File: config.mk
export PLATFORM = ihp-sg13g2
export DESIGN_NAME = counter_ctrl
export DESIGN_NICKNAME = d
export VERILOG_FILES = /design/src/rtl/counter_ctrl_pkg.sv /design/src/rtl/counter_ctrl_count_core.sv /design/src/rtl/counter_ctrl.sv
export SDC_FILE = /design/constraint.sdc
export NUM_CORES = 1
export LEC_CHECK = 0
export ABC_AREA = 1
export BUFFER_PORTS_ARGS = -buffer_cell sg13g2_buf_1
export CAP_MARGIN = 20
export CORE_MARGIN = 17
export CORE_UTILIZATION = 40
export CTS_CLUSTER_DIAMETER = 80
export DETAILED_ROUTE_END_ITERATION = 7
export GPL_TIMING_DRIVEN = 0
export RECOVER_POWER = 25
export SKIP_CTS_REPAIR_TIMING = 1
export SYNTH_ARGS = -nofsm -noshare
export SYNTH_HDL_FRONTEND = slang
export SYNTH_SLANG_ARGS = --single-unit
File: constraint.sdc
create_clock -name clk -period 1.01 [get_ports clk]
set_input_delay 0.101 -clock clk [delete_from_list [all_inputs] [get_ports clk]]
set_output_delay 0.101 -clock clk [all_outputs]
set_load 0.02 [all_outputs]
File: src/rtl/counter_ctrl_pkg.sv
// Shared definitions for the command-driven counter sequencer.
//   WIDTH_DEFAULT : default width of the count value and step argument
//   OP_*          : cmd_op encodings
//   state_e       : controller state encoding
package counter_ctrl_pkg;

   localparam int WIDTH_DEFAULT = 4;

   localparam logic [1:0] OP_LOAD  = 2'b00;
   localparam logic [1:0] OP_UP    = 2'b01;
   localparam logic [1:0] OP_DOWN  = 2'b10;
   localparam logic [1:0] OP_CLEAR = 2'b11;

   typedef enum logic [1:0] {
      ST_IDLE = 2'd0,
      ST_RUN  = 2'd1,
      ST_DONE = 2'd2
   } state_e;

endpackage

File: src/rtl/counter_ctrl_count_core.sv
// WIDTH-bit count register with parallel load and +/-1 stepping.
//   clk, rst  : clock, synchronous active-high reset
//   load      : take load_val this edge (wins over en)
//   load_val  : value to load
//   en        : step this edge
//   dir       : 0 = up, 1 = down
//   count     : registered count
//   wrap      : high when the step taken at the coming edge wraps modulo 2^WIDTH
module count_core #(
   parameter int WIDTH = 4
) (
   input  logic             clk,
   input  logic             rst,
   input  logic             load,
   input  logic [WIDTH-1:0] load_val,
   input  logic             en,
   input  logic             dir,
   output logic [WIDTH-1:0] count,
   output logic             wrap
);

   localparam logic [WIDTH-1:0] ONE = {{(WIDTH-1){1'b0}}, 1'b1};

   logic [WIDTH-1:0] count_q;
   logic [WIDTH-1:0] count_d;

   always_comb begin
      count_d = count_q;
      wrap    = 1'b0;
      if (load) begin
         count_d = load_val;
      end else if (en) begin
         if (dir) begin
            count_d = count_q - ONE;
            wrap    = (count_q == '0);
         end else begin
            count_d = count_q + ONE;
            wrap    = (count_q == '1);
         end
      end
   end

   always_ff @(posedge clk) begin
      if (rst) begin
         count_q <= '0;
      end else begin
         count_q <= count_d;
      end
   end

   assign count = count_q;

endmodule

File: src/rtl/counter_ctrl.sv
// Command-driven sequencer for the up/down count register.
//   clk, rst   : clock, synchronous active-high reset
//   cmd_valid  : command present
//   cmd_ready  : command can be accepted (IDLE and not in reset)
//   cmd_op     : LOAD / UP / DOWN / CLEAR
//   cmd_arg    : LOAD value or step count for UP/DOWN
//   hold       : freeze stepping while high
//   abort      : end an UP/DOWN run immediately, without done
//   out        : registered count
//   busy       : state is not IDLE
//   done       : one-cycle completion pulse
//   wrap       : one-cycle pulse after a modular wrap step
//
// state   | meaning
// --------+-------------------------------------------
// ST_IDLE | waiting for a command, cmd_ready high
// ST_RUN  | stepping out by one per non-held edge
// ST_DONE | one cycle, done pulse visible
module counter_ctrl
   import counter_ctrl_pkg::*;
#(
   parameter int WIDTH = WIDTH_DEFAULT
) (
   input  logic             clk,
   input  logic             rst,
   input  logic             cmd_valid,
   output logic             cmd_ready,
   input  logic [1:0]       cmd_op,
   input  logic [WIDTH-1:0] cmd_arg,
   input  logic             hold,
   input  logic             abort,
   output logic [WIDTH-1:0] out,
   output logic             busy,
   output logic             done,
   output logic             wrap
);

   localparam logic [WIDTH-1:0] ONE = {{(WIDTH-1){1'b0}}, 1'b1};

   state_e           state_q, state_d;
   logic [WIDTH-1:0] rem_q, rem_d;
   logic             dir_q, dir_d;
   logic             done_q, done_d;
   logic             wrap_q, wrap_d;

   logic             accept;
   logic             core_load;
   logic [WIDTH-1:0] core_load_val;
   logic             core_en;
   logic             core_wrap;

   assign cmd_ready = (state_q == ST_IDLE) && !rst;
   assign accept    = cmd_valid && cmd_ready;

   always_comb begin
      state_d       = state_q;
      rem_d         = rem_q;
      dir_d         = dir_q;
      core_load     = 1'b0;
      core_load_val = '0;
      core_en       = 1'b0;
      unique case (state_q)
         ST_IDLE: begin
            if (accept) begin
               unique case (cmd_op)
                  OP_LOAD: begin
                     core_load     = 1'b1;
                     core_load_val = cmd_arg;
                     state_d       = ST_DONE;
                  end
                  OP_CLEAR: begin
                     core_load = 1'b1;
                     state_d   = ST_DONE;
                  end
                  default: begin
                     // UP/DOWN with zero steps completes without touching out
                     if (cmd_arg != '0) begin
                        dir_d   = (cmd_op == OP_DOWN);
                        rem_d   = cmd_arg;
                        state_d = ST_RUN;
                     end else begin
                        state_d = ST_DONE;
                     end
                  end
               endcase
            end
         end
         ST_RUN: begin
            if (abort) begin
               state_d = ST_IDLE;
            end else if (!hold) begin
               core_en = 1'b1;
               rem_d   = rem_q - ONE;
               if (rem_q == ONE) begin
                  state_d = ST_DONE;
               end
            end
         end
         ST_DONE: begin
            state_d = ST_IDLE;
         end
         default: begin
            state_d = ST_IDLE;
         end
      endcase
      done_d = (state_d == ST_DONE);
      wrap_d = core_wrap;
   end

   count_core #(
      .WIDTH (WIDTH)
   ) u_count_core (
      .clk      (clk),
      .rst      (rst),
      .load     (core_load),
      .load_val (core_load_val),
      .en       (core_en),
      .dir      (dir_q),
      .count    (out),
      .wrap     (core_wrap)
   );

   always_ff @(posedge clk) begin
      if (rst) begin
         state_q <= ST_IDLE;
         rem_q   <= '0;
         dir_q   <= 1'b0;
         done_q  <= 1'b0;
         wrap_q  <= 1'b0;
      end else begin
         state_q <= state_d;
         rem_q   <= rem_d;
         dir_q   <= dir_d;
         done_q  <= done_d;
         wrap_q  <= wrap_d;
      end
   end

   assign busy = (state_q != ST_IDLE);
   assign done = done_q;
   assign wrap = wrap_q;

endmodule

File: ihp-sg13g2_excerpts/config.mk
# Some lines of ihp-sg13g2/config.mk
# A value set with ?= is a default, which the design's own settings replace.
export DONT_USE_CELLS += \
sg13g2_lgcp_1 \
sg13g2_sighold \
sg13g2_slgcp_1 \
sg13g2_dfrbp_2
export CORE_MARGIN ?= 17.5
export PLACE_DENSITY ?= 0.65
export MIN_ROUTING_LAYER    ?= Metal2
export MAX_ROUTING_LAYER    ?= Metal5
File: ihp-sg13g2_excerpts/tech.lef
# Some lines of ihp-sg13g2/lef/sg13g2_tech.lef
LAYER Metal1
  TYPE ROUTING ;
  DIRECTION HORIZONTAL ;
  PITCH 0.42 ;
  WIDTH 0.16 ;
END Metal1
LAYER Metal2
  TYPE ROUTING ;
  DIRECTION VERTICAL ;
  PITCH 0.48 ;
  WIDTH 0.20 ;
END Metal2
LAYER Metal3
  TYPE ROUTING ;
  DIRECTION HORIZONTAL ;
  PITCH 0.42 ;
  WIDTH 0.20 ;
END Metal3
LAYER Metal4
  TYPE ROUTING ;
  DIRECTION VERTICAL ;
  PITCH 0.48 ;
  WIDTH 0.20 ;
END Metal4
LAYER Metal5
  TYPE ROUTING ;
  DIRECTION HORIZONTAL ;
  PITCH 0.42 ;
  WIDTH 0.20 ;
END Metal5
# Some lines of ihp-sg13g2/lef/sg13g2_stdcell.lef
SITE CoreSite
  CLASS CORE ;
  SIZE 0.48 BY 3.78 ;
END CoreSite
File: ihp-sg13g2_excerpts/setRC.tcl
# Some lines of ihp-sg13g2/setRC.tcl
# Resistance in kohm and capacitance in pF, per um of wire. Final timing uses extracted values instead.
set_layer_rc -layer Metal2 -resistance 2.53519E-03 -capacitance 1.69121E-04
set_layer_rc -layer Metal3 -resistance 1.54329E-03 -capacitance 1.82832E-04
set_layer_rc -layer Metal4 -resistance 6.31424E-04 -capacitance 1.66454E-04
set_layer_rc -layer Metal5 -resistance 6.84051E-04 -capacitance 8.57431E-05
set_wire_rc -signal -resistance 2.07259E-03 -capacitance 1.73072E-04
set_wire_rc -clock -resistance 2.48603E-03 -capacitance 1.44812E-04
File: ihp-sg13g2_excerpts/cells.lib
/* Excerpt of the cell library that the flow read, with its values unchanged. It holds, for a
   selection of cell families, the type with the most instances after synthesis. Some cells of the
   worst setup path after synthesis are included. Delay tables are given for some arcs of that path,
   cut to the rows and columns near its slews and loads. Further tables are examples, with their
   first few index points only. Other cells, attributes and tables are omitted. */
/* ihp-sg13g2/lib/sg13g2_stdcell_typ_1p20V_25C.lib */
library (sg13g2_stdcell_typ_1p20V_25C) {
  delay_model : table_lookup;
  capacitive_load_unit (1,pf);
  leakage_power_unit : "1pW";
  time_unit : "1ns";
  voltage_unit : "1V";
  nom_temperature : 25;
  nom_voltage : 1.2;
  operating_conditions (sg13g2_stdcell_typ_1p20V_25C) {
    process : 1;
    temperature : 25;
    voltage : 1.2;
  }
  lu_table_template (TIMING_DELAY_7x7ds1) {
    variable_1 : input_net_transition;
    variable_2 : total_output_net_capacitance;
  }
  power_lut_template (passive_POWER_7x1ds1) {
    variable_1 : input_transition_time;
  }
  cell (sg13g2_dfrbpq_1) {
    area : 48.9888;
    cell_leakage_power : 510.516;
    pin (Q) {
      direction : "output";
      function : "IQ";
      timing () {
        related_pin : "CLK";
        timing_sense : non_unate;
        timing_type : rising_edge;
        cell_fall (TIMING_DELAY_7x7ds1) {
          index_1 ("0.0186, 0.0966");
          index_2 ("0.001, 0.0234, 0.039, 0.0648");
          values ( \
            "0.154285, 0.209118, 0.243731, 0.300859", \
            "0.191894, 0.246853, 0.281603, 0.338701" \
          );
        }
      }
    }
    pin (CLK) {
      direction : "input";
      capacitance : 0.00276968;
      internal_power () {
        rise_power (passive_POWER_7x1ds1) {
          index_1 ("0.0186, 0.0966");
          values ( \
            "0.0110468, 0.0106605" \
          );
        }
      }
    }
    pin (D) {
      direction : "input";
      capacitance : 0.00141962;
    }
    pin (RESET_B) {
      direction : "input";
      capacitance : 0.00508666;
    }
    ff (IQ,IQN) {
      clear : "RESET_B'";
      clocked_on : "CLK";
      next_state : "D";
    }
  }
  cell (sg13g2_inv_1) {
    area : 5.4432;
    cell_leakage_power : 63.0032;
    pin (Y) {
      direction : "output";
      function : "!(A)";
      timing () {
        related_pin : "A";
        timing_sense : negative_unate;
        timing_type : combinational;
        cell_rise (TIMING_DELAY_7x7ds1) {
          index_1 ("0.0966, 0.174");
          index_2 ("0.001, 0.0234, 0.039");
          values ( \
            "0.0398334, 0.127379, 0.172342", \
            "0.0494593, 0.16103, 0.211237" \
          );
        }
      }
    }
    pin (A) {
      direction : "input";
      capacitance : 0.00286745;
    }
  }
  cell (sg13g2_nand2_1) {
    area : 7.2576;
    cell_leakage_power : 81.2456;
    pin (Y) {
      direction : "output";
      function : "!(A*B)";
      timing () {
        related_pin : "A";
        timing_sense : negative_unate;
        timing_type : combinational;
        cell_rise (TIMING_DELAY_7x7ds1) {
          index_1 ("0.0186, 0.0966, 0.174");
          index_2 ("0.001, 0.0234, 0.039");
          values ( \
            "0.022718, 0.0868603, 0.130096", \
            "0.0437056, 0.129513, 0.174291", \
            "0.0541793, 0.163308, 0.213434" \
          );
        }
      }
    }
    pin (A) {
      direction : "input";
      capacitance : 0.00288593;
    }
    pin (B) {
      direction : "input";
      capacitance : 0.00297812;
    }
  }
  cell (sg13g2_nor2_1) {
    area : 7.2576;
    cell_leakage_power : 82.9235;
    pin (Y) {
      direction : "output";
      function : "!(A+B)";
      timing () {
        related_pin : "A";
        timing_sense : negative_unate;
        timing_type : combinational;
        cell_rise (TIMING_DELAY_7x7ds1) {
          index_1 ("0.0186, 0.0966, 0.174");
          index_2 ("0.001, 0.0234");
          values ( \
            "0.0419479, 0.172917", \
            "0.0656106, 0.20404", \
            "0.078468, 0.231196" \
          );
        }
      }
    }
    pin (A) {
      direction : "input";
      capacitance : 0.00304068;
    }
    pin (B) {
      direction : "input";
      capacitance : 0.00291906;
    }
  }
}
Word-level counts from Yosys, hierarchy flattened
Cells that the tools add are included. Widths: inputs -> output; s select.

Add/subtract/negate cells: 3. $mul: 0. Div/mod/pow operators: 0. Order comparisons: 0. Equal/unequal tests: 11. Shift operators: 0. Muxes and demuxes: 26. Bitwise gates (word level): 2. Reduce and logical (&&, ||, !) cells: 14.

Operators with widths (number): $mux 4 (11); $mux 2 (6); $ne 2x2->1 const B (4); $pmux 4 s2 (1); $sub 4x1->4 const B (2); $mux 1 (7); $eq 2x2->1 const B (3); $reduce_and 6->1 (1); $reduce_bool 2->1 (3); $add 4x1->4 const B (1); $eq 4x1->1 const B (1); $eq 4x4->1 const B (1); $logic_not 2->1 (2); $logic_not 4->1 (1); $pmux 2 s2 (1); $reduce_and 4->1 (1); $reduce_bool 4->1 (1); $reduce_or 3->1 (1); $eq 2x1->1 const B (1); $logic_and 1x1->1 (2); $ne 2x1->1 const B (1); $not 1->1 (2); $reduce_or 2->1 (1); $logic_not 1->1 (1).

Register bits: 13. Latch bits: 0. Memory bits (writable): 0. ROM bits: 0. Bits of input ports: 11. Logic and storage cells: 62. Memories: 0.

Longest topological paths before layout
Depth in word-level cells: 6. Mapped depth: 10. Mapped depth without buffers: 10.

Hierarchy
A second synthesis with hierarchy kept.

Cells, all modules: 134. Area total of the unflattened synthesis: 1631.0 um^2.

Modules (own cells, without submodules): counter_ctrl (times used 1, cells an instance 90, area each 1059.6 um^2, seq. area each 391.9 um^2); count_core (times used 1, cells an instance 44, area each 571.4 um^2, seq. area each 196.0 um^2).

Least setup slack after synthesis
Ideal clock, no wire load.

Path type: reg2reg. Start point: register state_q[1]. End point: register u_count_core.count_q[2], in the netlist u_count_core.count[2]. Library setup time: 117 ps. Arrival: 906 ps. Slack: -13 ps. Cell stages (with the launch flop): 9. Buffers on the path: 0. Path through: dfrbpq_1 inv_1 nand2_1 nor3_2 nand2_1 nand2_1 nand2_1 nor2_1 nor2_1.

Cells in the longest elaborated chain, start to end: 6. Elaborated cells between the ends (all ways): 11. Those cells by class: eq/ne: 1; mux: 6; reduce/logical: 4.

Ends and longest elaborated chain: start: declaration (RTL line counter_ctrl.sv:40) `state_e state_q, state_d;`; start signal: assignment (RTL line counter_ctrl.sv:131) `state_q <= state_d;`; $logic_not 2->1 (RTL line counter_ctrl.sv:52, counter_ctrl.sv:62); $logic_and 1x1->1 (RTL line counter_ctrl.sv:52) `assign cmd_ready = (state_q == ST_IDLE) && !rst;`; $logic_and 1x1->1 (RTL line counter_ctrl.sv:53) `assign accept = cmd_valid && cmd_ready;`; $mux 4 / $mux 1 (equally long branches) (RTL line counter_ctrl.sv:64) `if (accept) begin`; $mux 4 / $mux 1 (equally long branches) (RTL line counter_ctrl.sv:62) `unique case (state_q)`; $mux 4 / $reduce_bool 2->1 (equally long branches); end signal: assignment (RTL line counter_ctrl_count_core.sv:47) `count_q <= count_d;`; end: declaration (RTL line counter_ctrl_count_core.sv:24) `logic [WIDTH-1:0] count_q;`.

Several ways; a longest one is shown, not always the timed one. A chain may end at the register's enable or synchronous reset.

Worst setup path after layout
Start point: register state_q[1]. End point: register u_count_core.count_q[3], in the netlist u_count_core.count[3].

Same word-level chain as after synthesis.

Cells and area after synthesis, for the excerpt's cell types
Cells by type: nand2_1 (number 27, area of all instances 196.0 um^2); nor2_1 (number 21, area of all instances 152.4 um^2); inv_1 (number 15, area of all instances 81.6 um^2); dfrbpq_1 (number 12, area of all instances 587.9 um^2); types not in the excerpt (16) (number 58, area of all instances 615.0 um^2); total (number 133, area of all instances 1632.9 um^2).

Worst setup path after synthesis, arc by arc
Ideal clock, no wire load.

Path type: reg2reg. Launch clock arrival: 0.0000 ns.

Arc by arc: dfrbpq_1 (pins CLK -> Q, transitions rise -> fall, input slew 0.0000 ns, output load 0.0344 pF, arc delay 0.2245 ns); inv_1 (pins A -> Y, transitions fall -> rise, input slew 0.1114 ns, output load 0.0031 pF, arc delay 0.0503 ns); nand2_1 (pins B -> Y, transitions rise -> fall, input slew 0.0392 ns, output load 0.0254 pF, arc delay 0.1461 ns); nor3_2 (pins C -> Y, transitions fall -> rise, input slew 0.1518 ns, output load 0.0148 pF, arc delay 0.1473 ns); nand2_1 (pins A -> Y, transitions rise -> fall, input slew 0.1436 ns, output load 0.0114 pF, arc delay 0.1194 ns); nand2_1 (pins A -> Y, transitions fall -> rise, input slew 0.0951 ns, output load 0.0094 pF, arc delay 0.0752 ns); nand2_1 (pins A -> Y, transitions rise -> fall, input slew 0.0614 ns, output load 0.0031 pF, arc delay 0.0523 ns); nor2_1 (pins A -> Y, transitions fall -> rise, input slew 0.0382 ns, output load 0.0030 pF, arc delay 0.0597 ns); nor2_1 (pins B -> Y, transitions rise -> fall, input slew 0.0475 ns, output load 0.0014 pF, arc delay 0.0310 ns).

Arrival: 0.9059 ns. Required time: 0.8927 ns. Slack: -0.0132 ns.

==> results_dict.tcl <==
set metrics [dict create \
    synthFlopType "dfrbpq_1" \
    fillers 237 \
    worstPathCellList "inv_2 -> nand2_2 -> nor3_2 -> nand2_2 -> buf_2 -> nand3_1 -> nand2_1 -> a21oi_1" \
    core_area_sq_um 3830 \
    grt_pass1_vias 848 \
    synthTopCellsByCount "nand2_1 (27), nor2_1 (21), inv_1 (15)" \
    fin_util_pct 51.8 \
    reg2regPathDepth 8 \
    clock_latency_ns 0.17 \
    fin_crit_ns 0.972 \
    synth.area.top_cells "dfrbpq_1 (36%), nand2_1 (12%), nor2_1 (9.3%)" \
    yosys.area.top_type "dfrbpq_1" \
    grt_first_pass_wirelength_um 4950 \
    post_drt_via_cell_ratio 5.16 \
    cp-startpoint "state_q[1]" \
    n_tap_cell 0 \
    whs_path_depth 2 \
    grt_max_degree 9 \
    max_freq_ghz 1.03 \
    cts_buffer_depth 2 \
    crit_top_cell "nand2_2" \
    cts.sink_count 12 \
    clkSlewWorstSetupHoldPaths_ns 0.07 \
    fin_setup_tns_ns 0 \
    root_buffer "buf_2" \
    dp_slack_ns -0.0587 \
    fin_crit_sh_pct 96.3 \
    ys_types 20 \
    fp-row-count 16 \
    syn_area_per_cell_sq_um 12.3 \
    ir_drop_mv 14.1 \
    routed_wl_um 3140 \
    yosys.cell_count.top_type "nand2_1" \
    metal3_length_um 1250 \
    cp_data_required_time_ns 1.06 \
    gr-usage-all-layers_pct 4.76 \
    worstHoldStart "rst" \
    wire_per_inst_um 17.7 \
    drt_first_iter_violations 99 \
    endpoint_kind "flop" \
    cts_tree "done" \
    finalSetupViolations 0 \
    htreeDepth 1 \
    num_vias 913 \
    place_congestion 0.471 \
    p_leak_nw 122 \
    grt_overflow 0 \
    fin_worst_skew_ns 0.00367 \
    numCtsBuffers 3 \
    syn2layout_area_growth_pct 21.7 \
    startpoint_type "flop" \
    synth_top_area_share_pct 36.0 \
    drtAntennaViolNets 0 \
    p_per_area_nw_per_um2 530 \
    maxCapViolations 0 \
    status "complete, no violations" \
    seqCellArea_sq_um 591 \
    route.metal4.wl_um 225 \
    r2r_start "state_q[1]" \
    path_max_fanout 5 \
    crit_path_max_incr_delay_ns 0.23 \
    drv_fanout 0 \
    ys_seq_elements 12 \
    wl_metal2_um 1670 \
    io_buffers 17 \
    antenna_cells 0 \
    ys_warn_count 1 \
    fp.dieH_um 97.9 \
    setup_ws_ns 0.0375 \
    hold_path_class "primary input to flop" \
    arrival_ns 1.03 \
    critPathSlowestCell "dfrbpq_2" \
    start_util_pct 42.6 \
    nets 190 \
    drive_gt1_share_pct 14.1 \
    pin_count 19 \
    syn_inst 133 \
    max-slew-margin-rel_pct 92.2 \
    multiInputGateArea_sq_um 914 \
    slew_violations 0 \
    ys_seq_area_share_pct 36.0 \
    rsz0062_at_grt "true" \
    die-area_sq_um 9580 \
    path_class "flop to flop" \
    drc 0 \
    dieWidth_um 97.9 \
    firstDrtPassIters 4 \
    top_layer "Metal4" \
    worst_pin_slew_ns 0.195 \
    syn-cell-area_sq_um 1630 \
    antenna_found_initial 0 \
    hold_viol 0 \
    dp_hpwl_um 2420 \
]
==> worst max-delay path: cells and delay by family (launching register included) <==
kind                   cells  cell delay, ns
AND/OR/NAND/NOR            5            0.44
flip-flops                 1            0.23
buffers and inverters      2            0.13
AO/OA/AOI/OAI              1            0.07
==> worst paths after layout <==
kind	slack [ns]	end
setup / recovery	0.04	u_count_core.count[3]
hold / removal	0.04	wrap
setup reg to reg	0.04	u_count_core.count[3]
hold reg to reg	0.38	dir_q
==> registers in the layout (all words and copies together), names as in the netlist <==
name and flops:
rem_q 4, wrap 1, u_count_core.count 4, dir_q 1, state_q 2
==> through the flow <==
stage,cell area [sq um],power [mW],cells,hold WS [ns]
detailed placement,1850,0.886,162,0.225
finish,1990,1.05,177,0.0375
global placement,1840,0.881,161,0.234
CTS,1870,1.04,165,0.0331
floorplan,1720,0.836,144,0.212
global route,1990,1.11,177,0.0211
==> routing by layer <==
metal   track usage (%)  vias up
Metal4            0.470        0
Metal1                -      505
Metal2             12.9      374
Metal3             6.57       34
Metal5                0        -
==> power by group <==
group / switching [mW] / internal (mW) / total [mW]
clock: 0.104 / 0.0598 / 0.163
sequential: 0.0196 / 0.672 / 0.692
combinational: 0.118 / 0.0802 / 0.198
total: 0.241 / 0.812 / 1.05
==> cell type report <==
| type | instances | share of cell area, % |
|---|---|---|
| tie | 12 | 4.38 |
| sequential | 12 | 29.8 |
| multi-input combinational | 101 | 46.0 |
| clock buffer | 3 | 1.37 |
| buffer | 1 | 1.19 |
| inverter | 18 | 5.84 |
| timing repair buffer | 30 | 11.4 |
==> cells by family (layout without fill, tap and decap cells) <==
family                 Yosys count  count (layout)  share of synthesized area (%)
XOR/XNOR                         7               7                           6.22
AO/OA/AOI/OAI                   11              11                           6.22
AND/OR/NAND/NOR                 83              83                           42.7
flip-flops                      12              12                           36.0
buffers and inverters           19              52                           8.44
other                            1              12                          0.444
==> cell usage in the layout, fill, tap and decap left out <==
cell / instances
nor3_2: 2
inv_2: 1
nand2_1: 25
nand2b_1: 1
nor2b_1: 5
tiehi: 12
xnor2_1: 5
dfrbpq_1: 10
nand3_1: 11
buf_1: 28
dfrbpq_2: 2
nor3_1: 8
a22oi_1: 1
inv_1: 14
o21ai_1: 3
xor2_1: 2
buf_2: 4
nand2_2: 4
nor2_2: 7
nor2_1: 19
nand3b_1: 1
buf_4: 1
buf_8: 1
inv_4: 3
a21oi_1: 7
Power figures use the tool's default switching activity.
